`config.mk`:
```
export PLATFORM = asap7
export DESIGN_NAME = dma_controller_flat
export DESIGN_NICKNAME = d
export VERILOG_FILES = /design/src/rtl/dma_pkg.sv /design/src/rtl/dma_if.sv /design/src/rtl/dma_channel_regs.sv /design/src/rtl/dma_controller.sv /design/src/flat_wrapper.sv
export SDC_FILE = /design/constraint.sdc
export NUM_CORES = 1
export LEC_CHECK = 0
export ABC_CLOCK_PERIOD_IN_PS = 213
export BUFFER_PORTS_ARGS = -buffer_cell BUFx4_ASAP7_75t_R
export CAP_MARGIN = 10
export CORE_ASPECT_RATIO = 2
export CORE_MARGIN = 2
export CORE_UTILIZATION = 30
export CORNER = BC
export CTS_CLUSTER_SIZE = 8
export DETAILED_ROUTE_END_ITERATION = 10
export GPL_TIMING_DRIVEN = 0
export PLACE_DENSITY = 0.48
export SLEW_MARGIN = 20
export SYNTH_ARGS = -nofsm -noshare
export SYNTH_HDL_FRONTEND = slang
export SYNTH_SLANG_ARGS = --single-unit
```
`constraint.sdc`:
```
# times in ps, capacitances in fF
create_clock -name CLK -period 213 [get_ports CLK]
set_input_delay 21.3 -clock CLK [delete_from_list [all_inputs] [get_ports CLK]]
set_output_delay 21.3 -clock CLK [all_outputs]
set_load 10 [all_outputs]
```
`src/rtl/dma_pkg.sv`:
```
// Shared types and constants for the two-channel fly-by DMA controller.
package dma_pkg;

  typedef enum logic [2:0] {IDLE, REQ, S1, S2, S3} state_e;

  typedef logic ch_t;

  localparam logic DIR_IO2MEM = 1'b0;
  localparam logic DIR_MEM2IO = 1'b1;

  // Strobe vector order: {IOR, IOW, MEMR, MEMW}
  localparam logic [3:0] STRB_IO2MEM = 4'b1001;
  localparam logic [3:0] STRB_MEM2IO = 4'b0110;

  function automatic logic [1:0] ch_onehot(input ch_t c);
    return c ? 2'b10 : 2'b01;
  endfunction

endpackage

```
`src/rtl/dma_if.sv`:
```
// CPU configuration port plus the shared-bus handshake and strobe signals of the DMA.
interface dma_if #(
  parameter int ADDR_W = 10,
  parameter int CNT_W  = 10
);
  import dma_pkg::*;

  logic              cfg_we;
  ch_t               cfg_ch;
  logic [ADDR_W-1:0] cfg_dram_addr;
  logic [ADDR_W-1:0] cfg_io_addr;
  logic [CNT_W-1:0]  cfg_count;
  logic              cfg_dir;
  logic [1:0]        clr_tc;
  logic [1:0]        DREQ;
  logic              HLDA;

  logic              HRQ;
  logic [1:0]        DACK;
  logic              IOR, IOW, MEMR, MEMW;
  logic [ADDR_W-1:0] mem_addr;
  logic [ADDR_W-1:0] io_addr;
  logic              EOP_n;
  logic [1:0]        busy;
  logic [1:0]        tc;

  modport slave (
    input  cfg_we, cfg_ch, cfg_dram_addr, cfg_io_addr, cfg_count, cfg_dir,
           clr_tc, DREQ, HLDA,
    output HRQ, DACK, IOR, IOW, MEMR, MEMW, mem_addr, io_addr, EOP_n, busy, tc
  );

  modport master (
    output cfg_we, cfg_ch, cfg_dram_addr, cfg_io_addr, cfg_count, cfg_dir,
           clr_tc, DREQ, HLDA,
    input  HRQ, DACK, IOR, IOW, MEMR, MEMW, mem_addr, io_addr, EOP_n, busy, tc
  );

endinterface

```
`src/rtl/dma_channel_regs.sv`:
```
// Per-channel address/count/direction state with busy and sticky terminal-count flags.
module dma_channel_regs
  import dma_pkg::*;
#(
  parameter int ADDR_W = 10,
  parameter int CNT_W  = 10
) (
  input  logic              clk,
  input  logic              rst,
  input  logic              load_i,
  input  logic [ADDR_W-1:0] dram_i,
  input  logic [ADDR_W-1:0] io_i,
  input  logic [CNT_W-1:0]  count_i,
  input  logic              dir_i,
  input  logic              step_i,
  input  logic              clr_tc_i,
  output logic [ADDR_W-1:0] dram_addr_o,
  output logic [ADDR_W-1:0] io_addr_o,
  output logic              dir_o,
  output logic              busy_o,
  output logic              tc_o,
  output logic              last_o
);

  logic [ADDR_W-1:0] dram_q, dram_d, io_q, io_d;
  logic [CNT_W-1:0]  count_q, count_d;
  logic              dir_q, dir_d, busy_q, busy_d, tc_q, tc_d;

  assign last_o = (count_q == CNT_W'(1));

  always_comb begin
    dram_d  = dram_q;
    io_d    = io_q;
    count_d = count_q;
    dir_d   = dir_q;
    busy_d  = busy_q;
    if (load_i) begin
      dram_d  = dram_i;
      io_d    = io_i;
      count_d = count_i;
      dir_d   = dir_i;
      busy_d  = (count_i != '0);
    end else if (step_i) begin
      // Addresses wrap naturally at 2^ADDR_W
      dram_d  = dram_q + ADDR_W'(1);
      io_d    = io_q + ADDR_W'(1);
      count_d = count_q - CNT_W'(1);
      if (last_o) busy_d = 1'b0;
    end
    // A terminal count landing with a clear keeps the flag set
    tc_d = tc_q;
    if (step_i && last_o) tc_d = 1'b1;
    else if (clr_tc_i)    tc_d = 1'b0;
  end

  always_ff @(posedge clk) begin
    if (rst) begin
      dram_q  <= '0;
      io_q    <= '0;
      count_q <= '0;
      dir_q   <= DIR_IO2MEM;
      busy_q  <= 1'b0;
      tc_q    <= 1'b0;
    end else begin
      dram_q  <= dram_d;
      io_q    <= io_d;
      count_q <= count_d;
      dir_q   <= dir_d;
      busy_q  <= busy_d;
      tc_q    <= tc_d;
    end
  end

  assign dram_addr_o = dram_q;
  assign io_addr_o   = io_q;
  assign dir_o       = dir_q;
  assign busy_o      = busy_q;
  assign tc_o        = tc_q;

endmodule

```
`src/rtl/dma_controller.sv`:
```
// Two-channel fly-by DMA: fixed-priority arbiter and bus sequencer with registered outputs.
module dma_controller
  import dma_pkg::*;
#(
  parameter int ADDR_W     = 10,
  parameter int CNT_W      = 10,
  parameter int STROBE_CYC = 1
) (
  input logic  CLK,
  input logic  RST,
  dma_if.slave bus
);

  localparam int SCW = (STROBE_CYC > 1) ? $clog2(STROBE_CYC) : 1;
  localparam logic [SCW-1:0] SC_LAST = SCW'(STROBE_CYC - 1);

  state_e            state_q;
  ch_t               ch_q;
  logic              hrq_q, eop_n_q;
  logic [1:0]        dack_q;
  logic [3:0]        strb_q;
  logic [ADDR_W-1:0] mem_addr_q, io_addr_q;
  logic [SCW-1:0]    scnt_q;

  logic [1:0][ADDR_W-1:0] ch_dram, ch_io;
  logic [1:0]             ch_dir, ch_busy, ch_tc, ch_last, ch_load, ch_step;
  logic [1:0]             req;
  logic                   strobe_last;

  for (genvar c = 0; c < 2; c++) begin : g_ch
    dma_channel_regs #(.ADDR_W(ADDR_W), .CNT_W(CNT_W)) u_regs (
      .clk         (CLK),
      .rst         (RST),
      .load_i      (ch_load[c]),
      .dram_i      (bus.cfg_dram_addr),
      .io_i        (bus.cfg_io_addr),
      .count_i     (bus.cfg_count),
      .dir_i       (bus.cfg_dir),
      .step_i      (ch_step[c]),
      .clr_tc_i    (bus.clr_tc[c]),
      .dram_addr_o (ch_dram[c]),
      .io_addr_o   (ch_io[c]),
      .dir_o       (ch_dir[c]),
      .busy_o      (ch_busy[c]),
      .tc_o        (ch_tc[c]),
      .last_o      (ch_last[c])
    );
  end

  assign req         = ch_busy & bus.DREQ;
  assign strobe_last = (scnt_q == SC_LAST);

  always_comb begin
    ch_load = '0;
    ch_step = '0;
    // Armed channels and the bus owner are locked against reprogramming
    for (int c = 0; c < 2; c++) begin
      ch_load[c] = bus.cfg_we && (bus.cfg_ch == ch_t'(c)) && !ch_busy[c] &&
                   !((state_q != IDLE) && (ch_q == ch_t'(c)));
    end
    ch_step[ch_q] = (state_q == S2) && strobe_last && bus.HLDA;
  end

  always_ff @(posedge CLK) begin
    if (RST) begin
      state_q    <= IDLE;
      ch_q       <= '0;
      hrq_q      <= 1'b0;
      dack_q     <= '0;
      strb_q     <= '0;
      mem_addr_q <= '0;
      io_addr_q  <= '0;
      eop_n_q    <= 1'b1;
      scnt_q     <= '0;
    end else begin
      eop_n_q <= 1'b1;
      unique case (state_q)
        IDLE: if (|req) begin
          ch_q    <= ch_t'(!req[0]);
          hrq_q   <= 1'b1;
          state_q <= REQ;
        end
        REQ: if (bus.HLDA) begin
          state_q    <= S1;
          dack_q     <= ch_onehot(ch_q);
          mem_addr_q <= ch_dram[ch_q];
          io_addr_q  <= ch_io[ch_q];
        end
        S1: if (!bus.HLDA) begin
          dack_q  <= '0;
          state_q <= REQ;
        end else begin
          state_q <= S2;
          scnt_q  <= '0;
          strb_q  <= (ch_dir[ch_q] == DIR_IO2MEM) ? STRB_IO2MEM : STRB_MEM2IO;
        end
        S2: if (!bus.HLDA) begin
          // Grant lost: drop the word, keep requesting, retry after re-grant
          strb_q  <= '0;
          dack_q  <= '0;
          state_q <= REQ;
        end else if (strobe_last) begin
          strb_q  <= '0;
          eop_n_q <= !ch_last[ch_q];
          state_q <= S3;
        end else begin
          scnt_q <= scnt_q + SCW'(1);
        end
        S3: if (ch_busy[ch_q] && bus.DREQ[ch_q] && bus.HLDA) begin
          state_q    <= S1;
          mem_addr_q <= ch_dram[ch_q];
          io_addr_q  <= ch_io[ch_q];
        end else begin
          state_q <= IDLE;
          hrq_q   <= 1'b0;
          dack_q  <= '0;
        end
        default: state_q <= IDLE;
      endcase
    end
  end

  assign bus.HRQ      = hrq_q;
  assign bus.DACK     = dack_q;
  assign bus.IOR      = strb_q[3];
  assign bus.IOW      = strb_q[2];
  assign bus.MEMR     = strb_q[1];
  assign bus.MEMW     = strb_q[0];
  assign bus.mem_addr = mem_addr_q;
  assign bus.io_addr  = io_addr_q;
  assign bus.EOP_n    = eop_n_q;
  assign bus.busy     = ch_busy;
  assign bus.tc       = ch_tc;

endmodule

```
`src/flat_wrapper.sv`:
```
// flat-port wrapper written by rule: the top's interface ports become plain ports
module dma_controller_flat import dma_pkg::*;
#(
  parameter int ADDR_W     = 10,
  parameter int CNT_W      = 10,
  parameter int STROBE_CYC = 1
)
  (CLK, RST, bus_cfg_we, bus_cfg_ch, bus_cfg_dram_addr, bus_cfg_io_addr, bus_cfg_count, bus_cfg_dir, bus_clr_tc, bus_DREQ, bus_HLDA, bus_HRQ, bus_DACK, bus_IOR, bus_IOW, bus_MEMR, bus_MEMW, bus_mem_addr, bus_io_addr, bus_EOP_n, bus_busy, bus_tc);
  dma_if #(.ADDR_W(ADDR_W), .CNT_W(CNT_W)) bus_i ();
  input logic CLK;
  input logic RST;
  input wire logic [$bits(bus_i.cfg_we)-1:0] bus_cfg_we;
  input wire logic [$bits(bus_i.cfg_ch)-1:0] bus_cfg_ch;
  input wire logic [$bits(bus_i.cfg_dram_addr)-1:0] bus_cfg_dram_addr;
  input wire logic [$bits(bus_i.cfg_io_addr)-1:0] bus_cfg_io_addr;
  input wire logic [$bits(bus_i.cfg_count)-1:0] bus_cfg_count;
  input wire logic [$bits(bus_i.cfg_dir)-1:0] bus_cfg_dir;
  input wire logic [$bits(bus_i.clr_tc)-1:0] bus_clr_tc;
  input wire logic [$bits(bus_i.DREQ)-1:0] bus_DREQ;
  input wire logic [$bits(bus_i.HLDA)-1:0] bus_HLDA;
  output wire logic [$bits(bus_i.HRQ)-1:0] bus_HRQ;
  output wire logic [$bits(bus_i.DACK)-1:0] bus_DACK;
  output wire logic [$bits(bus_i.IOR)-1:0] bus_IOR;
  output wire logic [$bits(bus_i.IOW)-1:0] bus_IOW;
  output wire logic [$bits(bus_i.MEMR)-1:0] bus_MEMR;
  output wire logic [$bits(bus_i.MEMW)-1:0] bus_MEMW;
  output wire logic [$bits(bus_i.mem_addr)-1:0] bus_mem_addr;
  output wire logic [$bits(bus_i.io_addr)-1:0] bus_io_addr;
  output wire logic [$bits(bus_i.EOP_n)-1:0] bus_EOP_n;
  output wire logic [$bits(bus_i.busy)-1:0] bus_busy;
  output wire logic [$bits(bus_i.tc)-1:0] bus_tc;
  assign bus_i.cfg_we = bus_cfg_we;
  assign bus_i.cfg_ch = bus_cfg_ch;
  assign bus_i.cfg_dram_addr = bus_cfg_dram_addr;
  assign bus_i.cfg_io_addr = bus_cfg_io_addr;
  assign bus_i.cfg_count = bus_cfg_count;
  assign bus_i.cfg_dir = bus_cfg_dir;
  assign bus_i.clr_tc = bus_clr_tc;
  assign bus_i.DREQ = bus_DREQ;
  assign bus_i.HLDA = bus_HLDA;
  assign bus_HRQ = bus_i.HRQ;
  assign bus_DACK = bus_i.DACK;
  assign bus_IOR = bus_i.IOR;
  assign bus_IOW = bus_i.IOW;
  assign bus_MEMR = bus_i.MEMR;
  assign bus_MEMW = bus_i.MEMW;
  assign bus_mem_addr = bus_i.mem_addr;
  assign bus_io_addr = bus_i.io_addr;
  assign bus_EOP_n = bus_i.EOP_n;
  assign bus_busy = bus_i.busy;
  assign bus_tc = bus_i.tc;
  dma_controller #(.ADDR_W(ADDR_W), .CNT_W(CNT_W), .STROBE_CYC(STROBE_CYC)) u_core (.CLK(CLK), .RST(RST), .bus(bus_i));
endmodule
```
==> results of run 1 <==
-- routing by layer --
metal  global-route usage (%)  part of all wire [%]  wire (µm)  up-vias
M7                      0.205                  0.32          8        -
M6                          0                     0          0        2
M5                       1.67                   2.4         60        2
M4                       2.04                   7.1        178       44
M3                       16.1                    56       1390      330
M2                       13.1                    34        861     3730
M1                          -                     -          -     2624
-- worst max-delay path, cell delays in order, from the launching register on --
cell	delay, ps
DFFHQNx1	42
BUFx3	22
AND2x2	20
AND3x1	21
AO33x2	28
BUFx3	22
AND5x1	30
AO21x1	12
-- cell families after synthesis --
logic type	Yosys count
compound gates	244
buf+inv	142
flops	96
simple gates	212
-- placed cells by master (no fill, tap or decap), drive strengths merged, types with 9 or more instances in the layout --
cell and n:
AND4 18, OA211 9, OR4 11, NAND2 37
AND3 24, INV 81, AO21 59, AOI22 11
DFFHQN 96, NOR2 59, OR3 15, AND5 11
OR2 13, AOI21 36, AND2 19, OA21 66
BUF 152, AO32 40
-- worst max-delay path by stage --
stage	start	end	cells past startpoint
after floorplan	u_core.state_q[2]	u_core.g_ch[0].u_regs.io_addr_o[8]	8
after global routing	u_core.state_q[2]	u_core.g_ch[0].u_regs.io_addr_o[1]	6
final	u_core.state_q[1]	u_core.bus.io_addr[7]	7
after global placement	u_core.ch_q	u_core.g_ch[1].u_regs.io_addr_o[7]	8
after CTS	u_core.state_q[2]	u_core.g_ch[1].u_regs.count_q[2]	8
after detailed placement	u_core.ch_q	u_core.g_ch[1].u_regs.dram_addr_o[7]	8
-- registers in the layout (all words and copies together), names as in the netlist --
register and count:
u_core.state_q 3, u_core.g_ch.u_regs.dir_o 2, u_core.ch_q 1, u_core.bus.io_addr 10
u_core.g_ch.u_regs.tc_o 2, u_core.g_ch.u_regs.count_q 20, u_core.g_ch.u_regs.busy_o 2, u_core.g_ch.u_regs.io_addr_o 20
u_core.bus.mem_addr 10, u_core.bus.EOP_n 1, u_core.strb_q 2, u_core.g_ch.u_regs.dram_addr_o 20
u_core.bus.HRQ 1, u_core.bus.DACK 2
-- metrics by stage --
step / setup slack, ps / power, µW / TNS, ps
after floorplan: 13.4 / 1050 / 0
after global placement: -13.1 / 1130 / -253
after detailed placement: -14.2 / 1140 / -272
after CTS: 0.165 / 1790 / 0
after global routing: 0.0807 / 1820 / 0
final: 4.91 / 1780 / 0
-- power by group --
group	switching, µW	internal (µW)
registers	36.6	727
clock network	258	404
logic	197	158
-- timing repair --
action / CTS / global route
setup buffers: 1 / 0
gates resized for setup: 8 / 10
pin swaps: 2 / 4
endpoints found under the hold margin: 5 / 0
hold buffers: 5 / 0
setup endpoints to repair: 35 / 42
-- cell usage after synthesis (6+ instances only) --
library cell / n / area (µm²)
AND2x2: 19 / 1.66
AND3x1: 23 / 2.01
AND4x1: 18 / 1.84
AND5x1: 10 / 1.17
AO21x1: 59 / 5.16
AO22x1: 8 / 1.05
AO32x1: 40 / 4.67
AOI21x1: 36 / 4.20
AOI22x1: 11 / 1.60
BUFx2: 44 / 3.21
BUFx3: 14 / 1.22
DFFHQNx1: 96 / 28.0
INVx1: 78 / 3.41
NAND2x1: 37 / 3.24
NOR2x1: 59 / 5.16
OA211x2: 9 / 1.05
OA21x2: 66 / 6.74
OAI21x1: 6 / 0.700
OR2x2: 13 / 1.14
OR3x1: 15 / 1.31
OR4x1: 11 / 1.12
-- area by class of cell --
class	count	area [µm²]
fillers	1361	172
multi-input cells	456	46.6
flip-flops and latches	96	28.0
repair buffers	76	7.60
plain buffers	61	5.23
well taps	172	5.02
inverters	80	3.56
clock buffers	15	3.15
clock inverters	1	0.0729
==> results_dict.tcl, run 1 <==
set metrics [dict create \
    status "complete, no violations" \
    row_count 86 \
    syn_area_per_cell_um2 0.119 \
    overflow 0 \
    grtUsageTotal_pct 6.90 \
    grt_pass1_wl_um 3640 \
    drtAntennaViolNets 0 \
    finClkSkew_ps 3.34 \
    yosysUniqueCellTypes 32 \
    cts_tree "built" \
    synth-simple-area-share_pct 23.8 \
    critPathLaunchType "flop" \
    wl_um 2500 \
    ir_drop_v 0.00623 \
    synthFlopType "DFFHQNx1" \
    cts_max_path_buffers 2 \
    place.gp.congestion 0.584 \
    whs_ps 4.35 \
    ys_async_sr_fraction_pct 0 \
    antenna_cells 0 \
    dr.pass1.iters 4 \
    path_clk_slew_ps 16 \
    period_minus_slack_ps 208 \
    critPathArrivalTime_ps 243 \
    reg2reg_to "u_core.bus.io_addr[7]" \
    dp_hpwl_um 1980 \
    yosys.area_share.adder_pct 0 \
    min_path_type "in2reg" \
    synth.cell_area_um2 82.8 \
    cap_violations 0 \
    final_core_util_pct 36.6 \
    die_h_um 27.5 \
    synth_compound_area_share_pct 32.1 \
    grt_max_degree 16 \
    post-route-drc-count 0 \
    fmax_mhz 4810 \
    nets 820 \
    synth_comb_area_leader "compound AO/OA/AOI/OAI gates" \
    dr.first_iter.drc_count 128 \
    drive_above_1_share_pct 34.0 \
    power_density_nw_per_um2 17900 \
    vias_per_cell 7.03 \
    cp_max_fo 10 \
    worstReg2RegStart "u_core.state_q[1]" \
    hold_depth 2 \
    setup_viol 0 \
    core_um2 271 \
    leakage_uw 0.0645 \
    wire_per_inst_um 2.62 \
    syn-num-nets 734 \
    grt_pass1_vias 6262 \
    io_buffers 70 \
    via_count 6732 \
    seq_area_frac_synth_pct 33.8 \
    endpoint_kind "flop" \
    cp.required_ps 248 \
    pin_count 72 \
    die-area_um2 433 \
    slew_headroom_pct 84.2 \
    fin_cells 957 \
    tightest_slew_ps 50.6 \
    die_width_um 15.7 \
    clock_latency_ps 44 \
    ys_ff_latch 96 \
    dpl_cell_area_um2 95.0 \
    rsz0062_at_grt "false" \
    min_to "u_core.g_ch[0].u_regs.count_q[7]" \
    syn_inst 694 \
    rr_worst_depth 7 \
    start_util_pct 30.6 \
    area_growth_pct 19.8 \
    yosys.area_share.xor_xnor_pct 0 \
    r2r_slack_ps 5 \
    cts-htree-levels 3 \
    clock-sinks 96 \
    timing.final.crit_share_pct 97.7 \
    drv_slew 0 \
    crit_type "reg2reg" \
    finalHoldViolations 0 \
    place_inst 936 \
    cts_buffers 9 \
    cts-root-buf "BUFx8" \
    final_cell_area_um2 99.2 \
    yosys_warnings 1 \
    min-delay-start "bus_cfg_count[7]" \
]
Power figures use the tool's default switching activity.
==> inputs of run 2 (changes only) <==
CTS_BUF_LIST = BUFx4_ASAP7_75t_R   (was default)
==> run 2 against run 1 <==
Flip-flop and latch count unchanged; total power decreased by 16%; cell count increased by 2.7%; setup slack got worse by 0.74 ps; cell area increased by 0.21%; sequential power decreased by 0.5%; clock power decreased by 44%; critical path depth increased by 1; clock skew increased by 0.46 ps; die area unchanged; count of clock-buffer cells in the layout decreased by 6; combinational power increased by 4%; critical endpoint is now u_core.g_ch[0].u_regs.io_addr_o[6]; largest cell class unchanged; highest routed layer is now M5.
==> results_dict.tcl, run 2 (synthesis gave the netlist of run 1 again) <==
set metrics [dict create \
    die_width_um 15.7 \
    drive_above_1_share_pct 36.3 \
    wl_um 2550 \
    cp_slowest_stage_delay_ps 41 \
    area_growth_pct 20.1 \
    row_count 86 \
    vias_per_cell 7.01 \
    period_minus_slack_ps 209 \
    start_util_pct 30.6 \
    cp.buffers_inverters 4 \
    pin_count 72 \
    layout_commonest_cell "DFFHQNx1" \
    min_path_type "in2reg" \
    grt_max_degree 16 \
    ir_drop_v 0.00388 \
    cap_violations 0 \
    nets 846 \
    path_cells "BUFx3 -> INVx2 -> AND5x2 -> BUFx4f -> BUFx4f -> NAND2x1 -> AOI21x1 -> OA21x2" \
    power_density_nw_per_um2 15000 \
    place.gp.congestion 0.584 \
    clock_latency_ps 51 \
    finalHoldViolations 0 \
    leakage_uw 0.0640 \
    setup_ws_ps 4.17 \
    whs_ps 3.02 \
    clock-sinks 96 \
    drtAntennaViolNets 0 \
    cp_slowest_cell "DFFHQNx1" \
    grt_pass1_wl_um 3660 \
    critical_path.top_delay_family "buffers and inverters" \
    overflow 0 \
    critPathLaunchType "flop" \
    cts_buffers 9 \
    cp_max_fo 10 \
    via_count 6893 \
    cp.required_ps 257 \
    die-area_um2 433 \
    die_h_um 27.5 \
    setup_viol 0 \
    endpoint_kind "flop" \
    dp_hpwl_um 1980 \
    critPathArrivalTime_ps 253 \
    wire_per_inst_um 2.60 \
    slew_headroom_pct 84.1 \
    timing.final.crit_share_pct 98.0 \
    grtUsageTotal_pct 6.91 \
    dpl_cell_area_um2 95.0 \
    final_cell_mix "DFFHQNx1, BUFx4, INVx1, BUFx2, OA21x2" \
    io_buffers 70 \
    final_cell_area_um2 99.4 \
    cts-root-buf "BUFx4" \
    post-route-drc-count 0 \
    dp_worst_setup_slack_ps -14.2 \
    cts_max_path_buffers 2 \
    status "complete, no violations" \
    finalPower_uw 1490 \
    drv_slew 0 \
    finClkSkew_ps 3.81 \
    antenna_cells 0 \
    dr.first_iter.drc_count 134 \
    tightest_slew_ps 50.8 \
    cts_tree "built" \
    grt_pass1_vias 6340 \
    crit_type "reg2reg" \
    cts-htree-levels 3 \
    path_clk_slew_ps 23 \
    core_um2 271 \
    dr.pass1.iters 4 \
    fmax_mhz 4790 \
    path_common_cell "BUFx4f" \
]
==> run 2: cell count changes in the layout (fill, tap and decap cells not counted), sizes merged <==
cell / change
BUF: +19
INV: +6
OA211: +1
==> run 2: worst paths after layout <==
kind	start	to	slack [ps]	cells past startpoint
worst max-delay path	u_core.state_q[1]	u_core.g_ch[0].u_regs.io_addr_o[6]	4	8
worst min-delay path	bus_cfg_count[8]	u_core.g_ch[1].u_regs.count_q[8]	3	3
worst max register to register	u_core.state_q[1]	u_core.g_ch[0].u_regs.io_addr_o[6]	4	8
worst min register to register	u_core.bus.io_addr[0]	u_core.bus.io_addr[0]	48	2
==> run 2: area by class of cell <==
cell class              count  area (µm²)
clock inverters             7       0.481
well taps                 172        5.02
repair buffers            101        9.45
inverters                  80        3.59
clock buffers               9       0.919
flip-flops and latches     96        28.0
plain buffers              61        5.26
fillers                  1391         171
multi-input cells         457        46.7
==> run 2: worst min-delay path, cell delays in order <==
cell,delay [ps]
BUFx4,17
AO32x1,14
OA21x2,16
==> run 2: stage by stage <==
step	cells	utilization [%]	TNS (ps)
after floorplan	694	-	0
after global placement	936	35.1	-253
after detailed placement	936	35.1	-272
after CTS	975	36.4	0
after global routing	983	36.7	-4.61
final	983	36.7	0
==> run 2: power breakdown <==
| part | total, µW | internal [µW] | switching, µW |
|---|---|---|---|
| Sequential | 759 | 722 | 36.6 |
| Combinational | 368 | 166 | 203 |
| Clock | 367 | 116 | 251 |
==> run 2: layer usage <==
| metal | track usage, % | wire, µm |
|---|---|---|
| M7 | 0 | 0 |
| M6 | 0 | 0 |
| M5 | 1.88 | 64 |
| M4 | 1.78 | 164 |
| M3 | 16.2 | 1430 |
| M2 | 13.2 | 891 |
==> run 2: what timing repair did <==
| item | in CTS | in global routing |
|---|---|---|
| hold buffers | 22 | 6 |
| endpoints found under the setup margin | 41 | 58 |
| cloned | 0 | 2 |
| setup buffers | 1 | 1 |
| resized for setup | 12 | 10 |
| endpoints found under the hold margin | 25 | 7 |
| pin swaps | 1 | 4 |
==> inputs of run 3 (changes only) <==
REMOVE_ABC_BUFFERS = 1   (was default)
==> run 3 against run 2 <==
The run now ends with negative setup slack unresolved; count of clock-buffer cells in the layout did not move; global-route usage fell by 0.20 points; core utilization rose by 0.27 points; clock skew fell by 0.095 ps; combinational power rose by 2%; critical endpoint is now u_core.bus.mem_addr[0]; highest routed layer unchanged.
==> results_dict.tcl, run 3 (synthesis gave the netlist of run 1 again) <==
set metrics [dict create \
    cp.required_ps 257 \
    grt_pass1_vias 6412 \
    drive_above_1_share_pct 36.2 \
    antenna_cells 0 \
    cp_slowest_stage_delay_ps 58 \
    path_cells "BUFx4f -> AO21x1 -> AO33x2 -> NAND2x1 -> AO21x1" \
    final_cell_mix "DFFHQNx1, BUFx4, INVx1, OA21x2, AO21x1" \
    dr.pass1.iters 3 \
    grt_pass1_wl_um 3630 \
    setup_ws_ps -3.09 \
    dp_hpwl_um 1480 \
    via_count 7079 \
    die_width_um 15.7 \
    route.m4.wl_um 201 \
    grtUsageTotal_pct 6.71 \
    drtAntennaViolNets 0 \
    cts_max_path_buffers 2 \
    nets 834 \
    layout_commonest_cell "DFFHQNx1" \
    cts_tree "built" \
    finalHoldViolations 0 \
    power_density_nw_per_um2 15100 \
    finClkSkew_ps 3.71 \
    timing.final.crit_share_pct 101 \
    period_minus_slack_ps 216 \
    m2Wirelength_um 919 \
    clock_latency_ps 53 \
    cp_max_fo 8 \
    leakage_uw 0.0646 \
    m3_length_um 1330 \
    critPathLaunchType "flop" \
    cap_violations 0 \
    critPathArrivalTime_ps 260 \
    place.gp.congestion 0.542 \
    path_clk_slew_ps 23 \
    min_path_type "in2reg" \
    path_common_cell "AO21x1" \
    tightest_slew_ps 136 \
    overflow 0 \
    fin_cells 971 \
    core_um2 271 \
    vias_per_cell 7.29 \
    grt_max_degree 43 \
    post-route-drc-count 0 \
    drv_slew 0 \
    finalPower_uw 1510 \
    clock-sinks 96 \
    cts-root-buf "BUFx4" \
    die-area_um2 433 \
    cts-htree-levels 3 \
    fmax_mhz 4630 \
    start_util_pct 30.6 \
    die_h_um 27.5 \
    slew_headroom_pct 57.6 \
    ir_drop_v 0.00374 \
    area_growth_pct 21.0 \
    pin_count 72 \
    crit_type "reg2reg" \
    wl_um 2530 \
    status "finished with violations" \
    setup_viol 11 \
    cts_buffers 9 \
    dr.first_iter.drc_count 185 \
    row_count 86 \
    wire_per_inst_um 2.60 \
    place_inst 876 \
    cp_slowest_cell "DFFHQNx3" \
    io_buffers 71 \
    violations "negative setup slack" \
    rsz0062_at_grt "true" \
    endpoint_kind "flop" \
]
[run 3: worst max-delay path, delay by kind of cell, from the launching register on]
kind            cells  cell delay [ps]
compound gates      3               92
buf+inv             1               23
flops               1               58
simple gates        1               32
[run 3: repair_timing]
| action | in CTS | in global routing |
|---|---|---|
| hold buffers | 32 | 3 |
| setup endpoints to repair | 93 | 36 |
| pin swaps | 8 | 6 |
| setup buffers | 25 | 7 |
| gates cloned | 8 | 4 |
| resized for setup | 20 | 6 |
| endpoints found under the hold margin | 40 | 3 |
[run 3: power by group]
| part | leakage [µW] | switching (µW) | internal, µW | total, µW |
|---|---|---|---|---|
| sequential | 0.0159 | 44.0 | 723 | 767 |
| combinational | 0.0477 | 205 | 169 | 374 |
| clock | 0.000995 | 252 | 116 | 369 |
[run 3: per-stage QoR]
stage	cell area [µm²]	setup slack (ps)	hold slack [ps]	TNS, ps	utilization [%]
6_report	100	-3.09	2.37	-21.8	37.0
3_3_place_gp	90.1	-257	44.8	-20218	33.3
4_1_cts	98.8	-4.24	0.0559	-28.2	36.5
2_1_floorplan	77.9	-178	16.0	-12881	-
5_1_grt	100	-4.16	-0.0735	-37.0	37.0
3_5_place_dp	90.5	-181	44.7	-13547	33.4
[run 3: final timing paths]
kind	from	end	slack (ps)	cells past startpoint
worst max-delay path	u_core.ch_q	u_core.bus.mem_addr[0]	-3	5
worst min register to register	u_core.strb_q[2]	u_core.strb_q[2]	47	3
worst max register to register	u_core.ch_q	u_core.bus.mem_addr[0]	-3	5
worst min-delay path	bus_cfg_dram_addr[4]	u_core.g_ch[1].u_regs.dram_addr_o[4]	2	3
[run 3: cell type report]
class / count / area (µm²)
fillers: 1400 / 171
multi-input cells: 468 / 48.8
flip-flops and latches: 96 / 28.1
repair buffers: 139 / 13.2
well taps: 172 / 5.02
inverters: 80 / 3.67
clock buffers: 9 / 0.919
clock inverters: 7 / 0.481
[run 3: metal layers]
layer / GRT usage [%] / vias to the layer above / part of all wire [%]
M1: - / 2687 / -
M2: 13.9 / 3939 / 36
M3: 14.6 / 402 / 53
M4: 1.88 / 51 / 8.0
M5: 2.00 / 0 / 3.0
M6: 0 / 0 / 0
M7: 0.0385 / - / 0
